<file path="config.mk">
export PLATFORM = asap7
export DESIGN_NAME = udp_frame_tx
export DESIGN_NICKNAME = d
export VERILOG_FILES = /design/src/rtl/udp_pkt_pkg.sv /design/src/rtl/ipv4_csum.sv /design/src/rtl/udp_frame_tx.sv
export SDC_FILE = /design/constraint.sdc
export NUM_CORES = 1
export LEC_CHECK = 0
export BUFFER_PORTS_ARGS = -buffer_cell BUFx2_ASAP7_75t_R
export CAP_MARGIN = 20
export CORE_MARGIN = 1.2
export CORE_UTILIZATION = 55
export CORNER = WC
export DETAILED_ROUTE_END_ITERATION = 10
export PLACE_DENSITY = 0.81
export SLEW_MARGIN = 25
export SYNTH_ARGS = -nofsm -noshare
export SYNTH_HDL_FRONTEND = slang
export SYNTH_SLANG_ARGS = --single-unit
</file>
<file path="constraint.sdc">
# times in ps, capacitances in fF
create_clock -name clk -period 1880 [get_ports clk]
set_input_delay 0 -clock clk [delete_from_list [all_inputs] [get_ports clk]]
set_output_delay 0 -clock clk [all_outputs]
set_load 3 [all_outputs]
</file>
<file path="src/rtl/udp_pkt_pkg.sv">
// Shared UDP/IPv4/Ethernet framing definitions for the transmit and receive paths.
package udp_pkt_pkg;

  typedef enum logic [2:0] {
    IDLE,
    CALC,
    HDR,
    PAY,
    PAD,
    DRAIN,
    DONE
  } state_e;

  localparam int          ETH_HDR_LEN    = 14;
  localparam int          IP_HDR_LEN     = 20;
  localparam int          UDP_HDR_LEN    = 8;
  localparam int          PAYLOAD_OFS    = 42;
  localparam logic [15:0] ETHERTYPE_IPV4 = 16'h0800;
  localparam logic [7:0]  IP_PROTO_UDP   = 8'h11;
  localparam logic [10:0] MAX_PAYLOAD    = 11'd1472;
  localparam logic [7:0]  IP_VER_IHL     = 8'h45;
  localparam logic [15:0] IP_FLAGS_DF    = 16'h4000;

endpackage

</file>
<file path="src/rtl/ipv4_csum.sv">
// Combinational IPv4 header checksum: ones'-complement sum of the header words,
// carry folded twice, then inverted.
module ipv4_csum
  import udp_pkt_pkg::*;
(
  input  logic [15:0] totalLen_i,
  input  logic [15:0] ipId_i,
  input  logic [7:0]  ttl_i,
  input  logic [31:0] srcIp_i,
  input  logic [31:0] dstIp_i,
  output logic [15:0] csum_o
);

  logic [19:0] sum;
  logic [16:0] fold1;
  logic [15:0] fold2;

  // Nine 16-bit words fit comfortably in 20 bits, so no carry is lost before folding.
  always_comb begin
    sum = 20'({IP_VER_IHL, 8'h00}) + 20'(totalLen_i) + 20'(ipId_i) + 20'(IP_FLAGS_DF)
        + 20'({ttl_i, IP_PROTO_UDP})
        + 20'(srcIp_i[31:16]) + 20'(srcIp_i[15:0])
        + 20'(dstIp_i[31:16]) + 20'(dstIp_i[15:0]);
    fold1  = {1'b0, sum[15:0]} + {13'b0, sum[19:16]};
    fold2  = fold1[15:0] + {15'b0, fold1[16]};
    csum_o = ~fold2;
  end

endmodule

</file>
<file path="src/rtl/udp_frame_tx.sv">
// Builds an Ethernet II / IPv4 / UDP frame (no FCS) around a streamed payload,
// padding to the minimum frame size and reconciling payload length mismatches.
module udp_frame_tx
  import udp_pkt_pkg::*;
#(
  parameter logic [47:0] SRC_MAC   = 48'h02_00_00_00_00_01,
  parameter logic [47:0] DST_MAC   = 48'hFF_FF_FF_FF_FF_FF,
  parameter logic [7:0]  TTL       = 8'd64,
  parameter int          MIN_FRAME = 60
) (
  input  logic        clk,
  input  logic        rst,
  input  logic [31:0] ctrl_reg,
  input  logic [15:0] src_port,
  input  logic [31:0] src_ip,
  input  logic [31:0] dst_ip,
  input  logic        cmd_valid,
  output logic        cmd_ready,
  input  logic [10:0] cmd_len,
  input  logic [7:0]  s_data,
  input  logic        s_valid,
  output logic        s_ready,
  input  logic        s_last,
  output logic [7:0]  m_data,
  output logic        m_valid,
  input  logic        m_ready,
  output logic        m_last,
  output logic        err_len
);

  state_e      state_q, state_d;
  logic [10:0] len_q, len_d;
  logic [15:0] dstPort_q, dstPort_d;
  logic [15:0] srcPort_q, srcPort_d;
  logic [31:0] srcIp_q, srcIp_d;
  logic [31:0] dstIp_q, dstIp_d;
  logic [15:0] ipId_q, ipId_d;
  logic [15:0] csum_q, csum_d;
  logic [5:0]  byteCnt_q, byteCnt_d;
  logic [10:0] payCnt_q, payCnt_d;
  logic        short_q, short_d;
  logic        drainAfter_q, drainAfter_d;
  logic        errLen_q;
  logic        errSet;

  logic [15:0]  totalLen;
  logic [15:0]  udpLen;
  logic [15:0]  csumCalc;
  logic         needPad;
  logic         isLenByte;
  logic         padLast;
  logic [335:0] hdrVec;
  logic [335:0] hdrShift;
  logic [15:0]  unusedCtrl;

  assign unusedCtrl = ctrl_reg[31:16];

  assign totalLen  = 16'(len_q) + 16'(IP_HDR_LEN + UDP_HDR_LEN);
  assign udpLen    = 16'(len_q) + 16'(UDP_HDR_LEN);
  assign needPad   = (12'(PAYLOAD_OFS) + {1'b0, len_q}) < 12'(MIN_FRAME);
  assign isLenByte = (payCnt_q == (len_q - 11'd1));
  assign padLast   = (payCnt_q == 11'(MIN_FRAME - PAYLOAD_OFS - 1));

  // Header bytes 0..41 packed MSB-first so byte N is the top byte after shifting by N.
  assign hdrVec = {DST_MAC, SRC_MAC, ETHERTYPE_IPV4,
                   IP_VER_IHL, 8'h00, totalLen, ipId_q, IP_FLAGS_DF,
                   TTL, IP_PROTO_UDP, csum_q, srcIp_q, dstIp_q,
                   srcPort_q, dstPort_q, udpLen, 16'h0000};
  assign hdrShift = hdrVec << {byteCnt_q, 3'b000};

  ipv4_csum u_csum (
    .totalLen_i (totalLen),
    .ipId_i     (ipId_q),
    .ttl_i      (TTL),
    .srcIp_i    (srcIp_q),
    .dstIp_i    (dstIp_q),
    .csum_o     (csumCalc)
  );

  always_comb begin
    state_d      = state_q;
    len_d        = len_q;
    dstPort_d    = dstPort_q;
    srcPort_d    = srcPort_q;
    srcIp_d      = srcIp_q;
    dstIp_d      = dstIp_q;
    ipId_d       = ipId_q;
    csum_d       = csum_q;
    byteCnt_d    = byteCnt_q;
    payCnt_d     = payCnt_q;
    short_d      = short_q;
    drainAfter_d = drainAfter_q;
    errSet       = 1'b0;
    cmd_ready    = 1'b0;
    s_ready      = 1'b0;
    m_valid      = 1'b0;
    m_last       = 1'b0;
    m_data       = 8'h00;

    unique case (state_q)
      IDLE: begin
        cmd_ready    = 1'b1;
        byteCnt_d    = '0;
        payCnt_d     = '0;
        short_d      = 1'b0;
        drainAfter_d = 1'b0;
        if (cmd_valid) begin
          if (cmd_len == 11'd0)             len_d = 11'd1;
          else if (cmd_len > MAX_PAYLOAD)   len_d = MAX_PAYLOAD;
          else                              len_d = cmd_len;
          dstPort_d = ctrl_reg[15:0];
          srcPort_d = src_port;
          srcIp_d   = src_ip;
          dstIp_d   = dst_ip;
          state_d   = CALC;
        end
      end

      CALC: begin
        csum_d  = csumCalc;
        state_d = HDR;
      end

      HDR: begin
        m_valid = 1'b1;
        m_data  = hdrShift[335:328];
        if (m_ready) begin
          if (byteCnt_q == 6'(PAYLOAD_OFS - 1)) state_d = PAY;
          else                                  byteCnt_d = byteCnt_q + 6'd1;
        end
      end

      PAY: begin
        if (short_q) begin
          // Source ended early: fill the promised payload positions with zeros.
          m_valid = 1'b1;
          m_last  = isLenByte && !needPad;
          if (m_ready) begin
            payCnt_d = payCnt_q + 11'd1;
            if (isLenByte) state_d = needPad ? PAD : DONE;
          end
        end else begin
          m_data  = s_data;
          m_valid = s_valid;
          s_ready = m_ready;
          m_last  = s_valid && isLenByte && !needPad;
          if (s_valid && m_ready) begin
            payCnt_d = payCnt_q + 11'd1;
            if (isLenByte) begin
              errSet = !s_last;
              if (needPad) begin
                drainAfter_d = !s_last;
                state_d      = PAD;
              end else begin
                state_d = s_last ? DONE : DRAIN;
              end
            end else if (s_last) begin
              errSet  = 1'b1;
              short_d = 1'b1;
            end
          end
        end
      end

      PAD: begin
        m_valid = 1'b1;
        m_last  = padLast;
        if (m_ready) begin
          payCnt_d = payCnt_q + 11'd1;
          if (padLast) state_d = drainAfter_q ? DRAIN : DONE;
        end
      end

      DRAIN: begin
        s_ready = 1'b1;
        if (s_valid && s_last) state_d = DONE;
      end

      DONE: begin
        ipId_d  = ipId_q + 16'd1;
        state_d = IDLE;
      end

      default: state_d = IDLE;
    endcase
  end

  always_ff @(posedge clk or posedge rst) begin
    if (rst) begin
      state_q      <= IDLE;
      len_q        <= 11'd1;
      dstPort_q    <= '0;
      srcPort_q    <= '0;
      srcIp_q      <= '0;
      dstIp_q      <= '0;
      ipId_q       <= '0;
      csum_q       <= '0;
      byteCnt_q    <= '0;
      payCnt_q     <= '0;
      short_q      <= 1'b0;
      drainAfter_q <= 1'b0;
      errLen_q     <= 1'b0;
    end else begin
      state_q      <= state_d;
      len_q        <= len_d;
      dstPort_q    <= dstPort_d;
      srcPort_q    <= srcPort_d;
      srcIp_q      <= srcIp_d;
      dstIp_q      <= dstIp_d;
      ipId_q       <= ipId_d;
      csum_q       <= csum_d;
      byteCnt_q    <= byteCnt_d;
      payCnt_q     <= payCnt_d;
      short_q      <= short_d;
      drainAfter_q <= drainAfter_d;
      errLen_q     <= errSet;
    end
  end

  assign err_len = errLen_q;

endmodule
</file>
After elaboration in Yosys (flattened, before gate mapping)
Index checks and enable logic that the tools add are counted.

$add $sub $neg: 17. $lt $le $gt $ge: 2. Eq/ne operators: 22. Shifts and indexed selects: 1. Mux-type cells: 48. Bitwise gates (word level): 1. Reductions and logical operators: 18.

Operator list (number): 336-bit by 9-bit << shifter with 336-bit output (1); 20-bit by 16-bit adder with 20-bit output (5); 11-bit 2-to-1 mux (5); 20-bit by 15-bit adder with 20-bit output, second input constant (2); 3-bit 2-to-1 mux (11); 11-bit one-hot mux with 3 select lines (1); 2-bit != test, second input constant (11); 3-bit one-hot mux with 6 select lines (1); 16-bit by 4-bit adder with 17-bit output (1); 15-bit by 12-bit adder with 16-bit output, first input constant (1); 16-bit by 1-bit adder with 16-bit output (1); 16-bit by 1-bit adder with 16-bit output, second input constant (1); 1-bit 2-to-1 mux (16); 16-bit NOT (1); 8-bit one-hot mux with 2 select lines (1); 11-bit by 4-bit adder with 12-bit output, second input constant (1); 11-bit by 5-bit adder with 12-bit output, second input constant (1); 6-bit by 11-bit adder with 12-bit output, first input constant (1); 12-bit by 6-bit less-than comparator with 1-bit output, second input constant (1); 6-bit 2-to-1 mux (2); 6-bit one-hot mux with 2 select lines (1); 11-bit by 1-bit adder with 11-bit output, second input constant (1); 11-bit == test (1); 11-bit by 5-bit == test with 1-bit output, second input constant (1); other kinds (22) (40).

Flip-flop bits (word level): 162. Input port bits: 137. Logic and storage cells: 122.

Logic depth before layout (Yosys ltp)
Gate-level depths: netlist of the first run.

Word-level depth: 12. Gate-level depth with buffers: 22. Gate-level depth less buffers: 21.

Hierarchy
A second synthesis of the first run with hierarchy kept.

Cell total of the unflattened synthesis: 1641. Area, all modules: 210.608 µm².

Modules (own cells, without submodules): udp_frame_tx (instances 1, cells each 1102, area an instance 148.147 µm², sequential area each 61.411 µm²); ipv4_csum (instances 1, cells each 539, area an instance 62.461 µm², sequential area each 0.000 µm²).

Least setup slack after synthesis of the first run
OpenSTA, ideal clock, no wires.

Path kind: reg-to-reg. Start point: reg len_q[3]. End point: reg csum_q[0]. Library setup time: 32.4 ps. Arrival: 1253.8 ps. Data required time: 1847.6 ps. Setup slack: 593.7 ps. Cell stages (with the launch flop): 21. Buffers on the path: 3. Clock period less this slack: 1286.3 ps. Cells stage by stage: DFFASRHQNx1 > BUFx2 > AND3x1 > OR4x1 > NAND2x1 > XNOR2x2 > FAx1 > FAx1 > FAx1 > XOR2x2 > XNOR2x2 > OAI21x1 > OA211x2 > AO22x1 > AO21x1 > OA211x2 > BUFx6f > OAI21x1 > OR5x1 > OA211x2 > BUFx6f.

Cells in the longest elaborated chain, start to end: 12.

Ends and longest elaborated chain: start: declaration (line udp_frame_tx.sv:32) `logic [10:0] len_q, len_d;`; start signal: assignment (line udp_frame_tx.sv:205) `len_q <= len_d;`; 11-bit by 5-bit adder with 12-bit output (line udp_frame_tx.sv:58) `assign totalLen = 16'(len_q) + 16'(IP_HDR_LEN + UDP_HDR_LEN);`; 15-bit by 12-bit adder with 16-bit output (line ipv4_csum.sv:20) `sum = 20'({IP_VER_IHL, 8'h00}) + 20'(totalLen_i) + 20'(ipId_i) + 20'(IP_FLAGS_DF)`; 20-bit by 16-bit adder with 20-bit output (line ipv4_csum.sv:20); 20-bit by 15-bit adder with 20-bit output (line ipv4_csum.sv:20); 20-bit by 15-bit adder with 20-bit output (line ipv4_csum.sv:21) `+ 20'({ttl_i, IP_PROTO_UDP})`; 20-bit by 16-bit adder with 20-bit output (2 in series) (line ipv4_csum.sv:22) `+ 20'(srcIp_i[31:16]) + 20'(srcIp_i[15:0])`; 20-bit by 16-bit adder with 20-bit output (2 in series) (line ipv4_csum.sv:23) `+ 20'(dstIp_i[31:16]) + 20'(dstIp_i[15:0]);`; 16-bit by 4-bit adder with 17-bit output (line ipv4_csum.sv:24) `fold1 = {1'b0, sum[15:0]} + {13'b0, sum[19:16]};`; 16-bit by 1-bit adder with 16-bit output (line ipv4_csum.sv:25) `fold2 = fold1[15:0] + {15'b0, fold1[16]};`; 16-bit NOT (line ipv4_csum.sv:26) `csum_o = ~fold2;`; end signal: assignment (line udp_frame_tx.sv:211) `csum_q <= csum_d;`; end: declaration (line udp_frame_tx.sv:38) `logic [15:0] csum_q, csum_d;`.

Every way passes these cells. A chain may end at the register's enable or synchronous reset.

Worst setup path in the final report of the first run
Same ends and word-level chain as after synthesis.

==> flow_summary.ini, run 1 <==
[floorplanning]
die-area_sq_um = 437
die_width_microns = 20.9
num_rows = 67
floorplan.initialDensity = 0.566
fp.coreArea_sq_um = 333
boundaryPins = 150
die-height_microns = 20.9

[sta]
final.setup.worst_slack_ps = 397
finalWorstPathRequiredPeriod_ps = 1483
timing.final.hold_violations = 0
slew_viol_final = 0
finalCritPeriodShare = 0.789
slew_at_the_pin_with_the_worst_max_slew_slack_ps = 229
slew_headroom = 0.286
achievable-frequency_mhz = 674
rsz0062_at_grt = false
setup_violations = 0
setup-tns-final_ps = 0
fin_worst_skew_ps = 9.84

[hold_path]
hold_path_depth = 6
hold_path.class = in2reg

[layout]
syn_to_final_growth_pct = 29.5
seqCellArea_sq_um = 61.4
mostFrequentLayoutCells = BUFx2, OA21x2, DFFASRHQNx1, TIEHIx1, INVx1
antenna_cells = 0
multi_input_comb_area_sq_um = 113
final_common_cell = BUFx2
drive_gt1_frac = 0.510
design.final.nets = 2288
fill_cells = 1398
finalInstanceArea_sq_um = 244

[job]
drv.max_cap_violation_count = 0

[critical_path]
worst_path_largest_cell_delay_ps = 203
endpoint_class_of_the_critical_path = register
worstRegToRegCells = 21
criticalPathCategory = reg2reg
crit_path_cells = AND3x1 -> OR4x1 -> AO21x1 -> AND2x2 -> FAx1 -> INVx1 -> FAx1 -> FAx1 -> BUFx2 -> BUFx2 -> BUFx2 -> XNOR2x1 -> XNOR2x1 -> OA31x2 -> OA211x2 -> AOI211x1 -> XNOR2x2 -> OAI22x1 -> OAI21x1 -> OR5x1 -> OA211x2
timing.critical_path.fanout_max = 9
crit_cells = 21
start_kind = register
worst_ep_required_time_ps = 1997
crit_family = compound AO/OA/AOI/OAI gates
worst_path_arrival_time_ps = 1601
cp_slowest_cell = FAx1
crit_buf_inv = 4

[yosys]
ys.warnings.count = 1
synth_cell_types = 41
post-synth-top-area-fraction = 0.326
average_cell_area_after_synthesis_sq_um = 0.134
syn_inst = 1402
mappedNetlistArea_sq_um = 188
top_cells_by_area_in_the_synthesized_netlist = DFFASRHQNx1, OA21x2, FAx1
synth_area_leader_cell = DFFASRHQNx1
number_of_synthesized_register_bits = 162
synth-seq-area-share = 0.326

[clock_tree]
clock_tree.htree_level_count = 4
clock_sinks = 162
clock_transition_at_path_regs_ps = 29
postCtsSetupBuffers = 0
clock_latency_ps = 131
post_cts_hold_buffer_count = 361
clockRootBuffer = BUFx4
cts-root-to-sink-buffers = 2
tritoncts_clock_tree = done
numCtsBuffers = 17

[detailed_routing]
first_iter_violations = 483
vias = 16900
detail_route.wirelength_mm = 5.67
detail_route.vias_per_cell = 7.57
drt_first_pass_iters = 4
avgRoutedWirePerCell_microns = 2.53
drc_errors = 0
drtAntennaViolNets = 0

[global_routing]
grt_start_max_net_pins = 100
global_route_wire_length_before_repair_mm = 7.81
grt_pass1_vias = 14700
grt_util_overall = 0.141
globalRoute.totalOverflow = 0

[placement]
gp_congestion = 0.615
buffer_ports.inserted = 133
dp_hpwl_mm = 3.46
placed_cell_area_sq_um = 204
pre_cts_slack_ps = 423

[run_status]
run_status = finished clean
## kinds of logic (layout without fill, tap and decap cells)
logic type	after synthesis	in the layout	share of synthesized area
other cells	1	162	0.000232
buf+inv	236	777	0.0724
flops	162	162	0.326
fa+ha+maj	66	66	0.0692
simple gates	420	420	0.203
xor+xnor	102	102	0.0872
compound gates	415	415	0.242
## state kept, by name (all words and copies together), names as in the netlist
register and cells:
len_q 11, ipId_q 16, short_q 1, dstIp_q 32, byteCnt_q 6, dstPort_q 16, drainAfter_q 1, srcIp_q 32
payCnt_q 11, csum_q 16, srcPort_q 16, err_len 1, state_q 3
## cells in the mapped netlist (all sizes together)
library cell,number
OAI21,41
NOR2,61
OR3,42
XNOR2,65
AO21,73
AND3,35
AND2,52
AND4,15
AND5,5
FA,60
OA211,42
AOI21,15
INV,144
OA31,5
MAJ,6
NAND2,121
AO22,13
XOR2,37
AOI22,9
AO32,24
AO222,1
AOI211,3
OR5,8
BUF,92
TIEHI,1
DFFASRHQN,162
OA22,2
NOR3,5
OR4,17
NAND3,3
OAI22,8
AO31,2
AO221,5
OR2,56
OA21,172
## tightest hold or removal path, stage by stage
cell    delay, ps
BUFx2          23
BUFx2          26
BUFx2          26
BUFx2          27
OA21x2         34
BUFx2          26
## per-stage QoR
stage | instances | hold WS (ps) | utilization
detailed placement | 1769 | 40.4 | 0.614
CTS | 2162 | -20.2 | 0.712
global route | 2238 | 2.72 | 0.732
floorplan | 1563 | 12.0 | -
global placement | 1753 | 40.2 | 0.610
finish | 2238 | 6.62 | 0.732
## worst paths after layout
check                                      start                        end  slack [ps]
max                         len_q[3]$_DFFE_PP0P_      csum_q[0]$_DFFE_PP0P_         397
min reg2reg                csum_q[3]$_DFFE_PP0P_      csum_q[3]$_DFFE_PP0P_          85
max in group asynchronous                    rst     srcIp_q[6]$_DFFE_PP0P_        1717
min                                 ctrl_reg[11]  dstPort_q[11]$_DFFE_PP0P_           7
max reg2reg                 len_q[3]$_DFFE_PP0P_      csum_q[0]$_DFFE_PP0P_         397
min in group asynchronous                    rst  dstPort_q[13]$_DFFE_PP0P_          19
## routing by layer
layer | global-route usage | vias up | wire length [microns]
M7 | 0 | - | 1
M1 | - | 5826 | -
M3 | 0.305 | 1829 | 2970
M6 | 0 | 2 | 0
M5 | 0.0273 | 4 | 242
M4 | 0.0429 | 194 | 887
M2 | 0.308 | 9090 | 1570
## cell type report
type                            instances  share of cell area
Clock buffer                           19              0.0154
Inverter                              144              0.0261
Tie cell                              162              0.0290
Timing Repair Buffer                  601               0.188
Tap cell                              134              0.0160
Sequential cell                       162               0.252
Clock inverter                         13             0.00992
Multi-Input combinational cell       1003               0.464
Power of run 1 is left out: the tool's default activity adds up to more than one toggle a clock period on the data nets, which glitch-free logic cannot reach.
==> inputs of run 2 (changes only) <==
--- a/config.mk
+++ b/config.mk
@@ -5,13 +5,14 @@
 export SDC_FILE = /design/constraint.sdc
 export NUM_CORES = 1
 export LEC_CHECK = 0
+export ABC_AREA = 1
 export BUFFER_PORTS_ARGS = -buffer_cell BUFx2_ASAP7_75t_R
 export CAP_MARGIN = 20
 export CORE_MARGIN = 1.2
 export CORE_UTILIZATION = 55
 export CORNER = WC
 export DETAILED_ROUTE_END_ITERATION = 10
-export PLACE_DENSITY = 0.81
+export PLACE_DENSITY = 0.84
 export SLEW_MARGIN = 25
 export SYNTH_ARGS = -nofsm -noshare
 export SYNTH_HDL_FRONTEND = slang
==> constraint.sdc (replaced) <==
# times in ps, capacitances in fF
create_clock -name clk -period 1345 [get_ports clk]
set_input_delay 0 -clock clk [delete_from_list [all_inputs] [get_ports clk]]
set_output_delay 0 -clock clk [all_outputs]
set_load 3 [all_outputs]
==> run 2 against run 1 <==
Compared with the run above: routed wire length up 11%; critical path type unchanged; register-to-register slack worse by 400 ps; largest cell class unchanged; the flow now finishes with violations (negative setup slack); core utilization about the same; global-route usage up 1.2 points; first-iteration DRC count up 21%.
==> flow_summary.ini, run 2 <==
[yosys]
synth_most_common_cell = INVx1
async_flop_share = 1.00
post-synth-top-area-fraction = 0.339
mappedNetlistArea_sq_um = 181
synth-seq-area-share = 0.339
synth_cell_types = 38
synth_area_leader_cell = DFFASRHQNx1
average_cell_area_after_synthesis_sq_um = 0.128
top_cells_by_area_in_the_synthesized_netlist = DFFASRHQNx1, AO21x1, XOR2x2
ys.flop_type = DFFASRHQNx1
number_of_synthesized_register_bits = 162
ys.warnings.count = 1
syn_inst = 1414
synth.top_cells.by_count = INVx1, AO21x1, DFFASRHQNx1

[critical_path]
worst_path_arrival_time_ps = 1442
cp_slowest_cell = FAx1
endpoint_class_of_the_critical_path = register
criticalPathCategory = reg2reg
timing.critical_path.fanout_max = 4
worst_ep_required_time_ps = 1438
start_kind = register
crit_top_cell = AOI21x1
worst_path_largest_cell_delay_ps = 128

[global_routing]
grt_pass1_vias = 15200
grt_util_overall = 0.153
grt_start_max_net_pins = 72
grtUsagem4 = 0.0430
m3_usage = 0.340
globalRoute.totalOverflow = 0
global_route.usage.m2 = 0.307
global_route_wire_length_before_repair_mm = 8.24
top_usage_layer = M3

[placement]
gp_congestion = 0.681
dp_hpwl_mm = 3.43
placed_cell_area_sq_um = 197
buffer_ports.inserted = 133
dp.cells = 1774

[job]
drv.max_cap_violation_count = 0

[detailed_routing]
drt_first_pass_iters = 4
vias = 17900
drc_errors = 0
detail_route.wirelength_mm = 6.29
drtAntennaViolNets = 0
avgRoutedWirePerCell_microns = 2.80
detail_route.vias_per_cell = 7.97
first_iter_violations = 583

[floorplanning]
boundaryPins = 150
die-area_sq_um = 422
die-height_microns = 20.5
fp.coreArea_sq_um = 322
die_width_microns = 20.5
num_rows = 66
floorplan.initialDensity = 0.562

[clock_tree]
clock_latency_ps = 133
clock_tree.htree_level_count = 4
clockRootBuffer = BUFx4
cts_resized = 0
clock_transition_at_path_regs_ps = 27
clock_sinks = 162
numCtsBuffers = 17
cts-root-to-sink-buffers = 2
tritoncts_clock_tree = done

[layout]
mostFrequentLayoutCells = BUFx2, INVx1, AO21x1, DFFASRHQNx1, TIEHIx1
finalInstanceArea_sq_um = 236
reg.largest.list = dstIp_q (32), srcIp_q (32)
antenna_cells = 0
final_common_cell = BUFx2
design.final.nets = 2300
syn_to_final_growth_pct = 30.5
layoutNonFillerInstCount = 2248
drive_gt1_frac = 0.394

[sta]
setup_violations = 1
final.setup.worst_slack_ps = -4.29
finalCritPeriodShare = 1.00
slew_at_the_pin_with_the_worst_max_slew_slack_ps = 237
slew_viol_final = 0
finalWorstPathRequiredPeriod_ps = 1349
slew_headroom = 0.258
achievable-frequency_mhz = 741
fin_worst_skew_ps = 11.9
timing.final.hold_violations = 0

[hold_path]
hold_path.class = in2reg

[run_status]
run_status = finished, violations left
failing_checks = negative setup slack
[run 2: cell types whose count changed after synthesis, sizes merged, moves of 26 or more]
cell / delta
INV: +114
NOR2: +33
NAND2: -65
OA21: -138
XNOR2: -55
AO21: +102
AND3: +86
OR2: -53
OA211: -26
XOR2: +47
[run 2: worst paths after layout]
check | start | slack (ps) | cells past startpoint | endpoint
setup / recovery | len_q[2]$_DFFE_PP0P_ | -4 | 28 | csum_q[1]$_DFFE_PP0P_
hold / removal | s_last | 2 | 6 | drainAfter_q$_DFFE_PP0P_
setup reg to reg | len_q[2]$_DFFE_PP0P_ | -4 | 28 | csum_q[1]$_DFFE_PP0P_
hold reg to reg | csum_q[7]$_DFFE_PP0P_ | 84 | 1 | csum_q[7]$_DFFE_PP0P_
max in group asynchronous | rst | 977 | 10 | byteCnt_q[3]$_DFFE_PP0P_
min in group asynchronous | rst | 16 | 7 | srcIp_q[2]$_DFFE_PP0P_
[run 2: layout make-up]
type,instances,area [sq um]
inverters,258,11.4
well taps,132,3.85
repair buffers,593,44.2
flip-flops and latches,162,61.4
fillers,1083,86.1
clock buffers,20,3.72
clock inverters,12,2.38
tie cells,162,7.09
multi-input cells,909,102
[run 2: timing repair]
item,4_1_cts,5_1_grt
endpoints found under the hold margin,179,99
setup endpoints to repair,0,13
setup buffers,0,4
hold buffers,364,70
[run 2: critical path, delay by kind of cell (launching register included)]
kind | cells | cell delay [ps]
AND/OR/NAND/NOR | 8 | 283
flip-flops | 1 | 108
AO/OA/AOI/OAI | 8 | 264
adder cells (fa/ha/maj) | 3 | 294
buffers and inverters | 6 | 191
XOR/XNOR | 3 | 166
[run 2: routing by layer]
layer | share of wire | wire length [microns]
M7 | 0.0018 | 11
M6 | 0.0029 | 18
M5 | 0.079 | 497
M4 | 0.18 | 1120
M3 | 0.51 | 3200
M2 | 0.23 | 1430
[run 2: through the flow]
stage / TNS, ps / worst slack [ps] / util / hold slack [ps]
2_1_floorplan: 0 / 85.7 / - / 5.19
3_3_place_gp: 0 / 54.7 / 0.611 / 36.1
3_5_place_dp: 0 / 28.1 / 0.611 / 36.8
4_1_cts: 0 / 9.25 / 0.713 / -78.6
5_1_grt: -182 / -33.0 / 0.733 / -1.55
6_report: -4.29 / -4.29 / 0.733 / 2.44
[run 2: logic make-up after synthesis]
kind of cell	synth area share
fa+ha+maj	0.0684
xor+xnor	0.0837
buf+inv	0.0962
flops	0.339
other cells	0.000242
simple gates	0.188
compound gates	0.224
Power of run 2 is left out for the same reason.
